**config.mk**
```make
export PLATFORM = ihp-sg13g2
export DESIGN_NAME = q2_rr_arbiter4
export DESIGN_NICKNAME = d
export VERILOG_FILES = /design/src/rtl/q2_rr_arbiter4.sv
export SDC_FILE = /design/constraint.sdc
export NUM_CORES = 1
export LEC_CHECK = 0
export BUFFER_PORTS_ARGS = -buffer_cell sg13g2_buf_2
export CAP_MARGIN = 20
export CORE_MARGIN = 25
export CORE_UTILIZATION = 52
export CTS_CLUSTER_DIAMETER = 60
export DETAILED_ROUTE_END_ITERATION = 10
export GPL_ROUTABILITY_DRIVEN = 0
export HOLD_SLACK_MARGIN = 0.1
export PLACE_DENSITY = 0.85
export SYNTH_ARGS = -nofsm -noshare
export SYNTH_HDL_FRONTEND = slang
export SYNTH_SLANG_ARGS = --single-unit
```
**constraint.sdc**
```tcl
create_clock -name clk -period 1.4 [get_ports clk]
set_input_delay 0.07 -clock clk [delete_from_list [all_inputs] [get_ports clk]]
set_output_delay 0.07 -clock clk [all_outputs]
set_load 0.02 [all_outputs]
```
**src/rtl/q2_rr_arbiter4.sv**
```systemverilog
// Four-requester round-robin arbiter: registered one-hot grant, mux select, busy and hold count.
// Optional owner preemption after MAX_HOLD cycles is enabled with `define ARB_HOLD_LIMIT_EN.
module q2_rr_arbiter4 #(
  parameter int unsigned MAX_HOLD = 8
) (
  input  logic       clk,
  input  logic       rst,
  input  logic [3:0] req,
  output logic [3:0] grant,
  output logic [1:0] sel,
  output logic       busy,
  output logic [7:0] hold_cnt
);

  typedef enum logic {IDLE, GRANT} state_t;

  state_t     state, state_nx;
  logic [1:0] last_ptr, last_ptr_nx;
  logic [1:0] sel_nx;
  logic [3:0] grant_nx;
  logic [7:0] hold_nx;
  logic       busy_nx;

  logic [3:0] cand;
  logic [1:0] search_ptr, start_idx, winner;
  logic [7:0] rot;
  logic       found;
  logic       others_pending;
  logic       preempt;

  if (MAX_HOLD < 2 || MAX_HOLD > 255) begin : g_bad_max_hold
    $error("MAX_HOLD must lie in 2..255");
  end

  // Candidates exclude the current owner so a release or preemption always moves on.
  always_comb begin
    // NOTE: every combinational output gets a default first so no path infers a latch.
    cand       = req;
    search_ptr = last_ptr;
    if (state == GRANT) begin
      cand       = req & ~grant;
      search_ptr = sel;
    end
    start_idx = search_ptr + 2'd1;
    rot       = {cand, cand} >> start_idx;
    found     = 1'b0;
    winner    = 2'd0;
    for (int i = 3; i >= 0; i--) begin
      if (rot[i]) begin
        found  = 1'b1;
        winner = start_idx + 2'(i);
      end
    end
  end

  assign others_pending = |(req & ~grant);

`ifdef ARB_HOLD_LIMIT_EN
  assign preempt = (state == GRANT) && req[sel] && others_pending &&
                   (hold_cnt == 8'(MAX_HOLD - 1));
`else
  assign preempt = 1'b0;
`endif

  always_comb begin
    state_nx    = state;
    last_ptr_nx = last_ptr;
    sel_nx      = sel;
    grant_nx    = grant;
    hold_nx     = hold_cnt;
    case (state)
      IDLE: begin
        if (found) begin
          state_nx = GRANT;
          grant_nx = 4'b0001 << winner;
          sel_nx   = winner;
          hold_nx  = 8'd0;
        end
      end
      GRANT: begin
        if (req[sel] && !preempt) begin
          if (hold_cnt != 8'hFF) hold_nx = hold_cnt + 8'd1;
        end else begin
          last_ptr_nx = sel;
          hold_nx     = 8'd0;
          if (found) begin
            grant_nx = 4'b0001 << winner;
            sel_nx   = winner;
          end else begin
            grant_nx = 4'b0000;
            state_nx = IDLE;
          end
        end
      end
      default: state_nx = IDLE;
    endcase
    busy_nx = |grant_nx;
  end

  always_ff @(posedge clk) begin
    // NOTE: sequential state uses non-blocking assignments so all registers update together.
    if (rst) begin
      state    <= IDLE;
      last_ptr <= 2'd3;
      sel      <= 2'd0;
      grant    <= 4'b0000;
      hold_cnt <= 8'd0;
      busy     <= 1'b0;
    end else begin
      state    <= state_nx;
      last_ptr <= last_ptr_nx;
      sel      <= sel_nx;
      grant    <= grant_nx;
      hold_cnt <= hold_nx;
      busy     <= busy_nx;
    end
  end

  a_grant_onehot0 : assert property (@(posedge clk) $onehot0(grant));
  a_sel_matches   : assert property (@(posedge clk) disable iff (rst) busy |-> grant[sel]);

endmodule

```
# Word-level counts from Yosys, hierarchy flattened
# Cells that the tools add are included.
[word_totals]
register_bits = 18
latch_bits = 0
mem_bits_rw = 0
rom_bits = 0
inputBits = 6
out_inout_bits = 15
elab_cells = 51
mem_count = 0
[classes]
n_addsub = 5
mul = 0
div = 0
order_cmp = 1
n_eq_ne = 4
shift = 2
muxes = 26
n_bitwise = 4
n_reduce_logical = 3
[ops]
columns = ["operator", "n"]
rows = [
  ["2-to-1 mux 8 bit", 3],
  ["2-to-1 mux 4 bit", 4],
  ["case mux 8 bit (2 select lines)", 1],
  ["2-to-1 mux 2 bit", 7],
  ["adder 8 x 1 -> 8 bit, second input constant", 1],
  ["!= test 8 bit, second input constant", 1],
  ["case mux 4 bit (2 select lines)", 1],
  [">> shifter 8 x 2 -> 4 bit", 1],
  ["2-to-1 mux 1 bit", 7],
  ["adder 2 x 1 -> 2 bit, second input constant", 2],
  ["adder 2 bit, second input constant", 2],
  ["bitwise AND 4 bit", 1],
  ["!= test 2 bit, second input constant", 2],
  ["inverter 4 bit", 1],
  ["case mux 2 bit (2 select lines)", 1],
  ["AND reduction 2 bit", 2],
  ["OR reduction 4 bit", 1],
  ["<< shifter 1 x 2 -> 4 bit, first input constant", 1],
  ["< comparator 2 x 3 -> 1 bit, second input constant", 1],
  ["!= test 3 x 2 -> 1 bit, second input constant", 1],
  ["binary-select mux 1 bit (select 2 bit)", 1],
  ["inverter 1 bit", 2],
  ["case mux 1 bit (2 select lines)", 1],
]

# Longest topological paths before layout
# Gate-level depths: netlist of run 1.
[logic_depth]
word_depth = 13
depth_mapped = 6
depth_no_buf = 5

# Worst setup path after synthesis of run 1
# OpenSTA, ideal clock, no wires.
[synth_path]
path_type = "register -> register"
from = "register sel[1]"
to = "register grant[2]"
setup_ps = 119
arrival_time_ps = 1089
t_required_ps = 1281
path_slack_ps = 193
stages_incl_launch_ff = 5
n_path_buf = 0
period_less_slack_ps = 1207
cell_sequence = "dfrbpq_1 > mux2_2 > a221oi_1 > and4_1 > a21o_1"
[synth_between]
elab_chain_cells = 11
elab_cells_between_ends = 21
classes_between = "add/sub: 4; shift: 2; mux: 15"
[synth_lines]
columns = ["item", "line", "rtl"]
rows = [
  ["start: declaration", "10", "output logic [1:0] sel,"],
  ["start signal: assignment", "112", "sel <= sel_nx;"],
  ["2-to-1 mux 2 bit", "40", "if (state == GRANT) begin"],
  ["adder 2 x 1 -> 2 bit", "44", "start_idx = search_ptr + 2'd1;"],
  ["adder 2 bit / >> shifter 8 x 2 -> 4 bit (equally long branches)", "51, 45", ""],
  ["2-to-1 mux 2 bit (4 in series)", "49", "if (rot[i]) begin"],
  ["<< shifter 1 x 2 -> 4 bit", "75, 87", ""],
  ["2-to-1 mux 4 bit", "86", "if (found) begin"],
  ["2-to-1 mux 4 bit", "81", "if (req[sel] && !preempt) begin"],
  ["case mux 4 bit (2 select lines) (*)", "71", "case (state)"],
  ["end signal: assignment", "113", "grant <= grant_nx;"],
  ["end: declaration", "9", "output logic [3:0] grant,"],
]
# Mark *: on every way between the ends. The rest lies on a longest branch, timed or not. The select of a mux whose other input is x is not followed.
# A chain may end at the register's enable or synchronous reset.

# Final worst setup path of run 1
[layout_path]
from = "register state"
to = "register grant[3]"
[layout_between]
elab_chain_cells = 11
elab_cells_between_ends = 21
classes_between = "add/sub: 4; shift: 2; mux: 14; bitwise: 1"
[layout_lines]
columns = ["item", "line", "rtl"]
rows = [
  ["start: declaration", "17", "state_t state, state_nx;"],
  ["start signal: assignment", "110", "state <= state_nx;"],
  ["2-to-1 mux 2 bit", "40", ""],
  ["adder 2 x 1 -> 2 bit", "44", ""],
  ["adder 2 bit / >> shifter 8 x 2 -> 4 bit (equally long branches)", "51, 45", ""],
  ["2-to-1 mux 2 bit (4 in series)", "49", ""],
  ["<< shifter 1 x 2 -> 4 bit", "75, 87", ""],
  ["2-to-1 mux 4 bit", "86", ""],
  ["2-to-1 mux 4 bit", "81", ""],
  ["case mux 4 bit (2 select lines) (*)", "71", ""],
]
# Mark *: on every way between the ends. The rest lies on a longest branch, timed or not.

==> reports/results.txt, run 1 <==
WL Metal2 - 2610 µm
Synth top area share - 41.29%
CP Capture Type - flop
PortBufs - 20
Cell Pwr Density - 503.4 nW/µm²
CTS Buffer Depth - 2
Worst slew margin - 89.51%
startpoint types - flop
Placement Rows - 16
Overall Global Routing Usage - 5.322%
Netlist cell types - 31
Tcrit/Tclk final - 95.04%
initial antenna violation count - 0
diodes inserted - 0
pin count of the biggest net entering global routing - 9
clock slew at reported path FFs - 0.07 ns
HP Class - input port to flop
residual DRC count - 0
Root Driver - buf_2
H-tree levels - 2
total gr overflow - 0
DR vias/cell - 6.526
WL per Instance - 24.55 µm
die area - 13020 µm²
Seq/Total Area, Yosys - 41.29%
Ys Warns - 1
Max Cap Viol - 0
status - completed
Leak - 0.08770 µW
Worst Reg-to-Reg Cells - 7
top area cells in the synthesized netlist - dfrbpq_1, a221oi_1, a21oi_1
cts bufs inserted - 5
Max Clk Rate - 0.7516 GHz
dominant cell type by area after synthesis - dfrbpq_1
Arr. time, crit path - 1.39 ns
kind of critical path - flop to flop
share of cells above drive strength 1 - 18.37%
hold slack - 0.2636 ns
Nets - 202
Metal4 WL - 388 µm
Final Critical Period - 1.331 ns
Cells after Synth - 144
synthesis-stage register bit count - 18
Max VDD drop - 0.003424 V
top layer in use - Metal5
Setup Viol. Count Final - 0
number of global-route vias before repair - 1160
Die Span Y - 114.1 µm
CP max FO - 7
CP required - 1.46 ns
Non-Filler Instances - 196
number of I/O pins - 21
first-pass GRT wire length - 7509 µm
total routed wirelength - 4811 µm
Placed Cells - 184
Starting Density - 55.73%
Area growth syn-to-layout - 20.05%
Metal3 Routed Length - 1779 µm
Total Neg Setup Slack - 0 ns
hold path cells - 4
tap cells - 0
Final Hold Vio Count - 0
CTS tree - built
Avg Cell Area, Syn - 14.83 µm²
Die Span X - 114.1 µm
Pins Over Slew Limit - 0
worst clock skew - 0.01431 ns
detailed placer's ending HPWL - 3757 µm
post-route antenna net violation count - 0
max-fanout violation count - 0
top_reg_cell synth - dfrbpq_1
Iter 0 DRT Violations - 89
DRT Pass-1 Iters - 4
vias post-DR - 1279
cell area after synthesis - 2136 µm²
Skew-Pair Late Insertion Delay - 0.20 ns
worst reg2reg setup slack - 0.07 ns
Overall Power - 1291 µW
CTS Sinks - 18
worst-margin pin slew - 0.2630 ns
RSZ-0062 raised after global routing - no
Core ar. - 3832 µm²
==> power by group <==
part / internal (µW) / switching (µW) / total [µW]
Combinational: 137 / 174 / 311
Sequential: 746 / 39.2 / 786
Clock: 75.4 / 119 / 194
==> worst max-delay path: stages, from the launching register on <==
cell,delay (ns)
dfrbpq_1,0.24
inv_1,0.11
a221oi_1,0.09
buf_2,0.11
a221oi_1,0.21
buf_2,0.16
nand4_1,0.15
o21ai_1,0.11
==> synthesized netlist by cell type, drive strengths merged, types with 2 or more instances <==
| library cell | n |
|---|---|
| mux2 | 4 |
| nor2b | 7 |
| and4 | 3 |
| a21o | 5 |
| or2 | 5 |
| nand3b | 2 |
| nand2 | 10 |
| a221oi | 9 |
| nor3 | 7 |
| nand2b | 4 |
| or4 | 4 |
| buf | 4 |
| dfrbpq | 18 |
| nor2 | 9 |
| nand3 | 3 |
| inv | 9 |
| a21oi | 14 |
| o21ai | 13 |
| and2 | 7 |
| a22oi | 3 |
==> per-layer routing <==
| metal | vias to the layer above | global-route usage [%] |
|---|---|---|
| Metal4 | 4 | 0 |
| Metal1 | 624 | - |
| Metal5 | - | 0 |
| Metal2 | 571 | 14.90 |
| Metal3 | 80 | 7.303 |
==> through the flow <==
stage          cell area [µm²]  utilization [%]  setup WS (ns)
2_1_floorplan             2259                -         0.1926
6_report                  2564            66.90        0.06942
3_5_place_dp              2453            64.02        0.04633
3_3_place_gp              2453            64.02         0.1141
5_1_grt                   2564            66.90        0.01115
4_1_cts                   2549            66.52         0.1107
==> timing repair <==
item,4_1_cts,5_1_grt
endpoints found under the setup margin,2,8
pin swaps,1,1
setup buffers,3,1
resized for setup,0,2
cloned,0,0
endpoints found under the hold margin,2,0
hold buffers,1,0
==> kinds of logic after synthesis <==
group / Yosys count / share of synthesized area [%]
simple gates: 64 / 28.63
compound gates: 44 / 22.09
flops: 18 / 41.29
buf+inv: 13 / 4.163
mux: 4 / 3.484
other cells: 1 / 0.3399
==> layout make-up <==
class / count / area [µm²]
clock buffer: 5 / 45.36
clock inverter: 2 / 10.89
fill: 213 / 1268
inverter: 9 / 50.80
multi-input combinational: 112 / 1161
sequential: 18 / 881.8
tie: 18 / 130.6
timing repair buffer: 32 / 283.0
==> cell usage in the layout (no fill, tap or decap), drive strengths merged <==
cell type and n:
dlygate4sd3 1, nor3 7, nand3 3, dfrbpq 18
tiehi 18, and3 1, a21oi 14, nand2 10
nor2 9, mux2 4, a221oi 9, or2 5
o21ai 13, nor2b 7, and2 7, a22oi 3
nand3b 2, or4 4, and4 3, buf 36
nor4 1, a21o 5, inv 11, nand4 1
nand2b 4
==> final timing paths <==
| kind | from | endpoint |
|---|---|---|
| min reg2reg | hold_cnt[5]$_SDFFE_PP0P_ | hold_cnt[5]$_SDFFE_PP0P_ |
| max reg2reg | state$_SDFF_PP0_ | grant[3]$_SDFF_PP0_ |
| max | state$_SDFF_PP0_ | grant[3]$_SDFF_PP0_ |
| min | req[2] | last_ptr[1]$_SDFFE_PP1P_ |
==> sequential cells by signal (all words and copies together), names as in the netlist <==
register / flops
grant: 4
state: 1
sel: 2
last_ptr: 2
hold_cnt: 8
busy: 1
No activity file was read; power rests on OpenSTA's default activity.
==> run 2: changes to the inputs <==
Settings changed: BUFFER_PORTS_ARGS -buffer_cell sg13g2_buf_2 to not set, DONT_BUFFER_PORTS set to 1, PLACE_DENSITY 0.85 to 0.79.
==> reports/results.txt, run 2 (synthesis gave the netlist of run 1 again) <==
status - completed
Starting Density - 55.73%
residual DRC count - 0
H-tree levels - 2
final setup margin - 0.08313 ns
Crit Reg-Reg Startpoint - state$_SDFF_PP0_
PortBufs - 0
pin count of the biggest net entering global routing - 13
Die Span Y - 114.1 µm
Sw Ratio - 24.69%
CP startpoint - state$_SDFF_PP0_
number of I/O pins - 21
vias post-DR - 1181
Switching Power - 308.2 µW
CTS Sinks - 18
Cell Pwr Density - 518.4 nW/µm²
cts bufs inserted - 5
Arr. time, crit path - 1.40 ns
Placement Rows - 16
Max VDD drop - 0.003103 V
tap cells - 0
worst clock skew - 0.01055 ns
Non-Filler Instances - 180
Tcrit/Tclk final - 94.06%
kind of critical path - flop to flop
Leak - 0.1004 µW
WL per Instance - 24.74 µm
Min-Delay Startpoint - req[2]
max FFs per register - 8
Reg power frac - 63.3%
crit path to - grant[2]$_SDFF_PP0_
total gr overflow - 0
internal power - 939.8 µW
share of cells above drive strength 1 - 8.333%
diodes inserted - 0
part of the power in combinational logic - 21.5%
Core ar. - 3832 µm²
Die Span X - 114.1 µm
startpoint types - flop
RSZ-0062 raised after global routing - no
Setup Viol. Count Final - 0
number of global-route vias before repair - 1132
CTS Buffer Depth - 2
Final Critical Period - 1.317 ns
CTS tree - built
die area - 13020 µm²
HP Class - input port to flop
DR vias/cell - 6.561
Worst Reg-to-Reg Cells - 6
Nets - 186
Overall Power - 1248 µW
clock slew at reported path FFs - 0.06 ns
Max Clk Rate - 0.7594 GHz
Most flops, register - hold_cnt
Post-CTS Setup Bufs - 0
worst-margin pin slew - 0.2633 ns
Placed Cells - 170
Worst slew margin - 89.50%
Max Cap Viol - 0
total routed wirelength - 4453 µm
Skew-Pair Late Insertion Delay - 0.20 ns
detailed placer's ending HPWL - 3500 µm
end of the worst register-to-register path - grant[2]$_SDFF_PP0_
max-fanout violation count - 0
post-route antenna net violation count - 0
DRT Pass-1 Iters - 4
CP max FO - 8
Iter 0 DRT Violations - 116
Clk pwr share - 15.2%
Final Hold Vio Count - 0
initial antenna violation count - 0
worst reg2reg setup slack - 0.08 ns
top flop regs - hold_cnt (8), grant (4)
Area growth syn-to-layout - 12.74%
Pins Over Slew Limit - 0
# fillers - 188
commonest non-fill, non-tap cells in the layout - dfrbpq_1, tiehi, a21oi_1
Overall Global Routing Usage - 5.079%
CP Capture Type - flop
CP required - 1.48 ns
Root Driver - buf_2
first-pass GRT wire length - 7113 µm
Total Neg Setup Slack - 0 ns
dpl ws - 0.08548 ns
run 2: repair_timing:
action                                 CTS  global route
setup endpoints to repair                0            10
hold buffers                             1             0
endpoints found under the hold margin   15             0
resized for setup                        0             3
run 2: worst min path at each step:
stage,endpoint,slack (ns),depth (start not counted)
floorplan,hold_cnt[7]$_SDFFE_PP0P_,0.22,2
global placement,sel[1]$_SDFFE_PP0P_,0.13,1
detailed placement,sel[1]$_SDFFE_PP0P_,0.13,1
CTS,last_ptr[1]$_SDFFE_PP1P_,0.13,3
global route,last_ptr[1]$_SDFFE_PP1P_,0.12,3
finish,last_ptr[1]$_SDFFE_PP1P_,0.13,3
run 2: area by class of cell:
type                    instances  area [µm²]  area share, %
inverters                       9       50.80          2.110
clock buffers                   5       45.36          1.884
clock inverters                 2       10.89         0.4521
tie cells                      18       130.6          5.426
flip-flops and latches         18       881.8          36.62
multi-input cells             112        1158          48.08
repair buffers                 16       130.6          5.426
run 2: worst max-delay path, cell delays in order (launching register included):
cell and delay, ns:
dfrbpq_1 0.26, buf_2 0.15, nor2b_1 0.18, a22oi_1 0.14, a21oi_1 0.25, and2_1 0.15
a21o_1 0.06
run 2: routing by layer:
layer / routed length, µm / part of all wire [%] / vias up / global-route usage [%]
Metal3: 1830 / 41 / 61 / 7.644
Metal5: 15 / 0.34 / - / 0
Metal4: 307 / 6.9 / 4 / 0.2615
Metal1: - / - / 593 / -
Metal2: 2300 / 52 / 523 / 13.07
run 2: power groups by stage:
| stage | sequential [µW] | clock (µW) | combinational [µW] |
|---|---|---|---|
| 2_1_floorplan | 807 | 0 | 181 |
| 3_3_place_gp | 801 | 0 | 252 |
| 3_5_place_dp | 802 | 0 | 256 |
| 4_1_cts | 790 | 199 | 264 |
| 5_1_grt | 794 | 222 | 298 |
| 6_report | 790 | 190 | 269 |
run 2: stage by stage:
step	area (µm²)	hold slack (ns)	util [%]
after floorplan	2259	0.2196	-
after detailed placement	2315	0.1315	60.42
final	2408	0.1321	62.83
after global routing	2408	0.1198	62.83
after CTS	2388	0.1285	62.31
after global placement	2315	0.1310	60.42
==> run 3: changes to the inputs <==
Settings changed: CAP_MARGIN 20 to 5, CORE_MARGIN 25 to not set, SETUP_SLACK_MARGIN set to 0.15.
==> reports/results.txt, run 3 (synthesis gave the netlist of run 1 again) <==
Pins Over Slew Limit - 0
Non-Filler Instances - 185
# fillers - 181
tap cells - 0
pin count of the biggest net entering global routing - 13
Skew-Pair Late Insertion Delay - 0.20 ns
WL per Instance - 24.50 µm
status - complete, but fails checks
vias post-DR - 1241
Tcrit/Tclk final - 86.48%
residual DRC count - 0
cts bufs inserted - 5
Die Span Y - 99.09 µm
top flop regs - hold_cnt (8), grant (4)
clock slew at reported path FFs - 0.07 ns
worst clock skew - 0.01481 ns
register area - 889.1 µm²
worst-margin pin slew - 0.2447 ns
CP max FO - 7
share of cells above drive strength 1 - 12.43%
HP Class - input port to flop
fin area - 2478 µm²
initial antenna violation count - 0
most common cell after layout, fill and taps aside - tiehi
RSZ-0062 raised after global routing - yes
hold slack - -0.08471 ns
CTS Buffer Depth - 2
Total Neg Setup Slack - 0 ns
Starting Density - 55.73%
Arr. time, crit path - 1.29 ns
Final Critical Period - 1.211 ns
CP required - 1.48 ns
CTS tree - built
startpoint types - flop
Most flops, register - hold_cnt
PortBufs - 0
post-route antenna net violation count - 0
H-tree levels - 2
detailed placer's ending HPWL - 3271 µm
die area - 9818 µm²
failing checks - hold timing
Max VDD drop - 0.004741 V
Critical Path, Cell by Cell - inv_1, a221oi_1, a221oi_1, buf_2, buf_2, nand2b_1, a21oi_1
diodes inserted - 0
Setup Viol. Count Final - 0
DR vias/cell - 6.708
number of I/O pins - 21
kind of critical path - flop to flop
commonest non-fill, non-tap cells in the layout - tiehi, dfrbpq_1, buf_1
Cell Area, Placed - 2301 µm²
CP max stage delay - 0.24 ns
Overall Power - 1281 µW
Root Driver - buf_2
total routed wirelength - 4533 µm
Multi-input gate area - 1167 µm²
hold buffers post-CTS - 2
Iter 0 DRT Violations - 140
Placement Rows - 16
total gr overflow - 0
Core ar. - 3832 µm²
Placed Cells - 168
number of global-route vias before repair - 1130
Nets - 191
Max Cap Viol - 0
Max Clk Rate - 0.8260 GHz
Die Span X - 99.09 µm
Final Hold Vio Count - 10
Overall Global Routing Usage - 6.830%
DRT Pass-1 Iters - 4
max-fanout violation count - 0
Area growth syn-to-layout - 16.06%
max FFs per register - 8
CTS Sinks - 18
Leak - 0.09885 µW
Cell Pwr Density - 516.7 nW/µm²
Worst slew margin - 90.24%
final setup margin - 0.1893 ns
first-pass GRT wire length - 7106 µm
dpl ws - 0.06232 ns
CP Capture Type - flop
slowest CP cell - a221oi_1
==> run 3: per-stage QoR <==
stage                     utilization, %  hold slack, ns
after detailed placement           60.04          0.1339
final                              64.68        -0.08471
after global routing               64.68         -0.1021
after floorplan                        -          0.2196
after global placement             60.04          0.1322
after CTS                          62.69        -0.08487
==> run 3: path summary, 6_finish.rpt <==
path	startpoint	to	slack, ns	cells past startpoint
worst max register to register	state$_SDFF_PP0_	sel[1]$_SDFFE_PP0P_	0.19	7
worst max-delay path	state$_SDFF_PP0_	sel[1]$_SDFFE_PP0P_	0.19	7
worst min register to register	sel[1]$_SDFFE_PP0P_	sel[1]$_SDFFE_PP0P_	0.34	2
worst min-delay path	rst	sel[1]$_SDFFE_PP0P_	-0.08	1
==> run 3: final cells by class <==
| cell class | instances | share of cell area (%) |
|---|---|---|
| Clock inverter | 2 | 0.4392 |
| Multi-Input combinational cell | 112 | 47.07 |
| Inverter | 9 | 2.050 |
| Timing Repair Buffer | 21 | 7.467 |
| Clock buffer | 5 | 1.830 |
| Sequential cell | 18 | 35.87 |
| Tie cell | 18 | 5.271 |
==> run 3: metal layers <==
layer	GRT usage, %	up-vias	wire length (µm)
Metal5	0	-	0
Metal4	0.7143	0	319
Metal3	9.621	73	1773
Metal2	18.16	566	2440
Metal1	-	602	-
==> run 3: repair_timing <==
item,in CTS,in global routing
endpoints found under the hold margin,16,15
resized for setup,2,8
setup endpoints to repair,10,12
pin swaps,1,4
setup buffers,1,7
==> run 3: power by group <==
part | internal, µW | switching, µW | total [µW]
Sequential | 750 | 49.7 | 800
Clock | 75.4 | 121 | 197
Combinational | 130 | 154 | 284
Total | 956 | 325 | 1280
==> run 3: worst max-delay path: cells and delay by family, from the launching register on <==
family / cells / cell delay [ns]
AO/OA/AOI/OAI: 3 / 0.48
AND/OR/NAND/NOR: 1 / 0.08
flip-flops: 1 / 0.23
buffers and inverters: 3 / 0.30
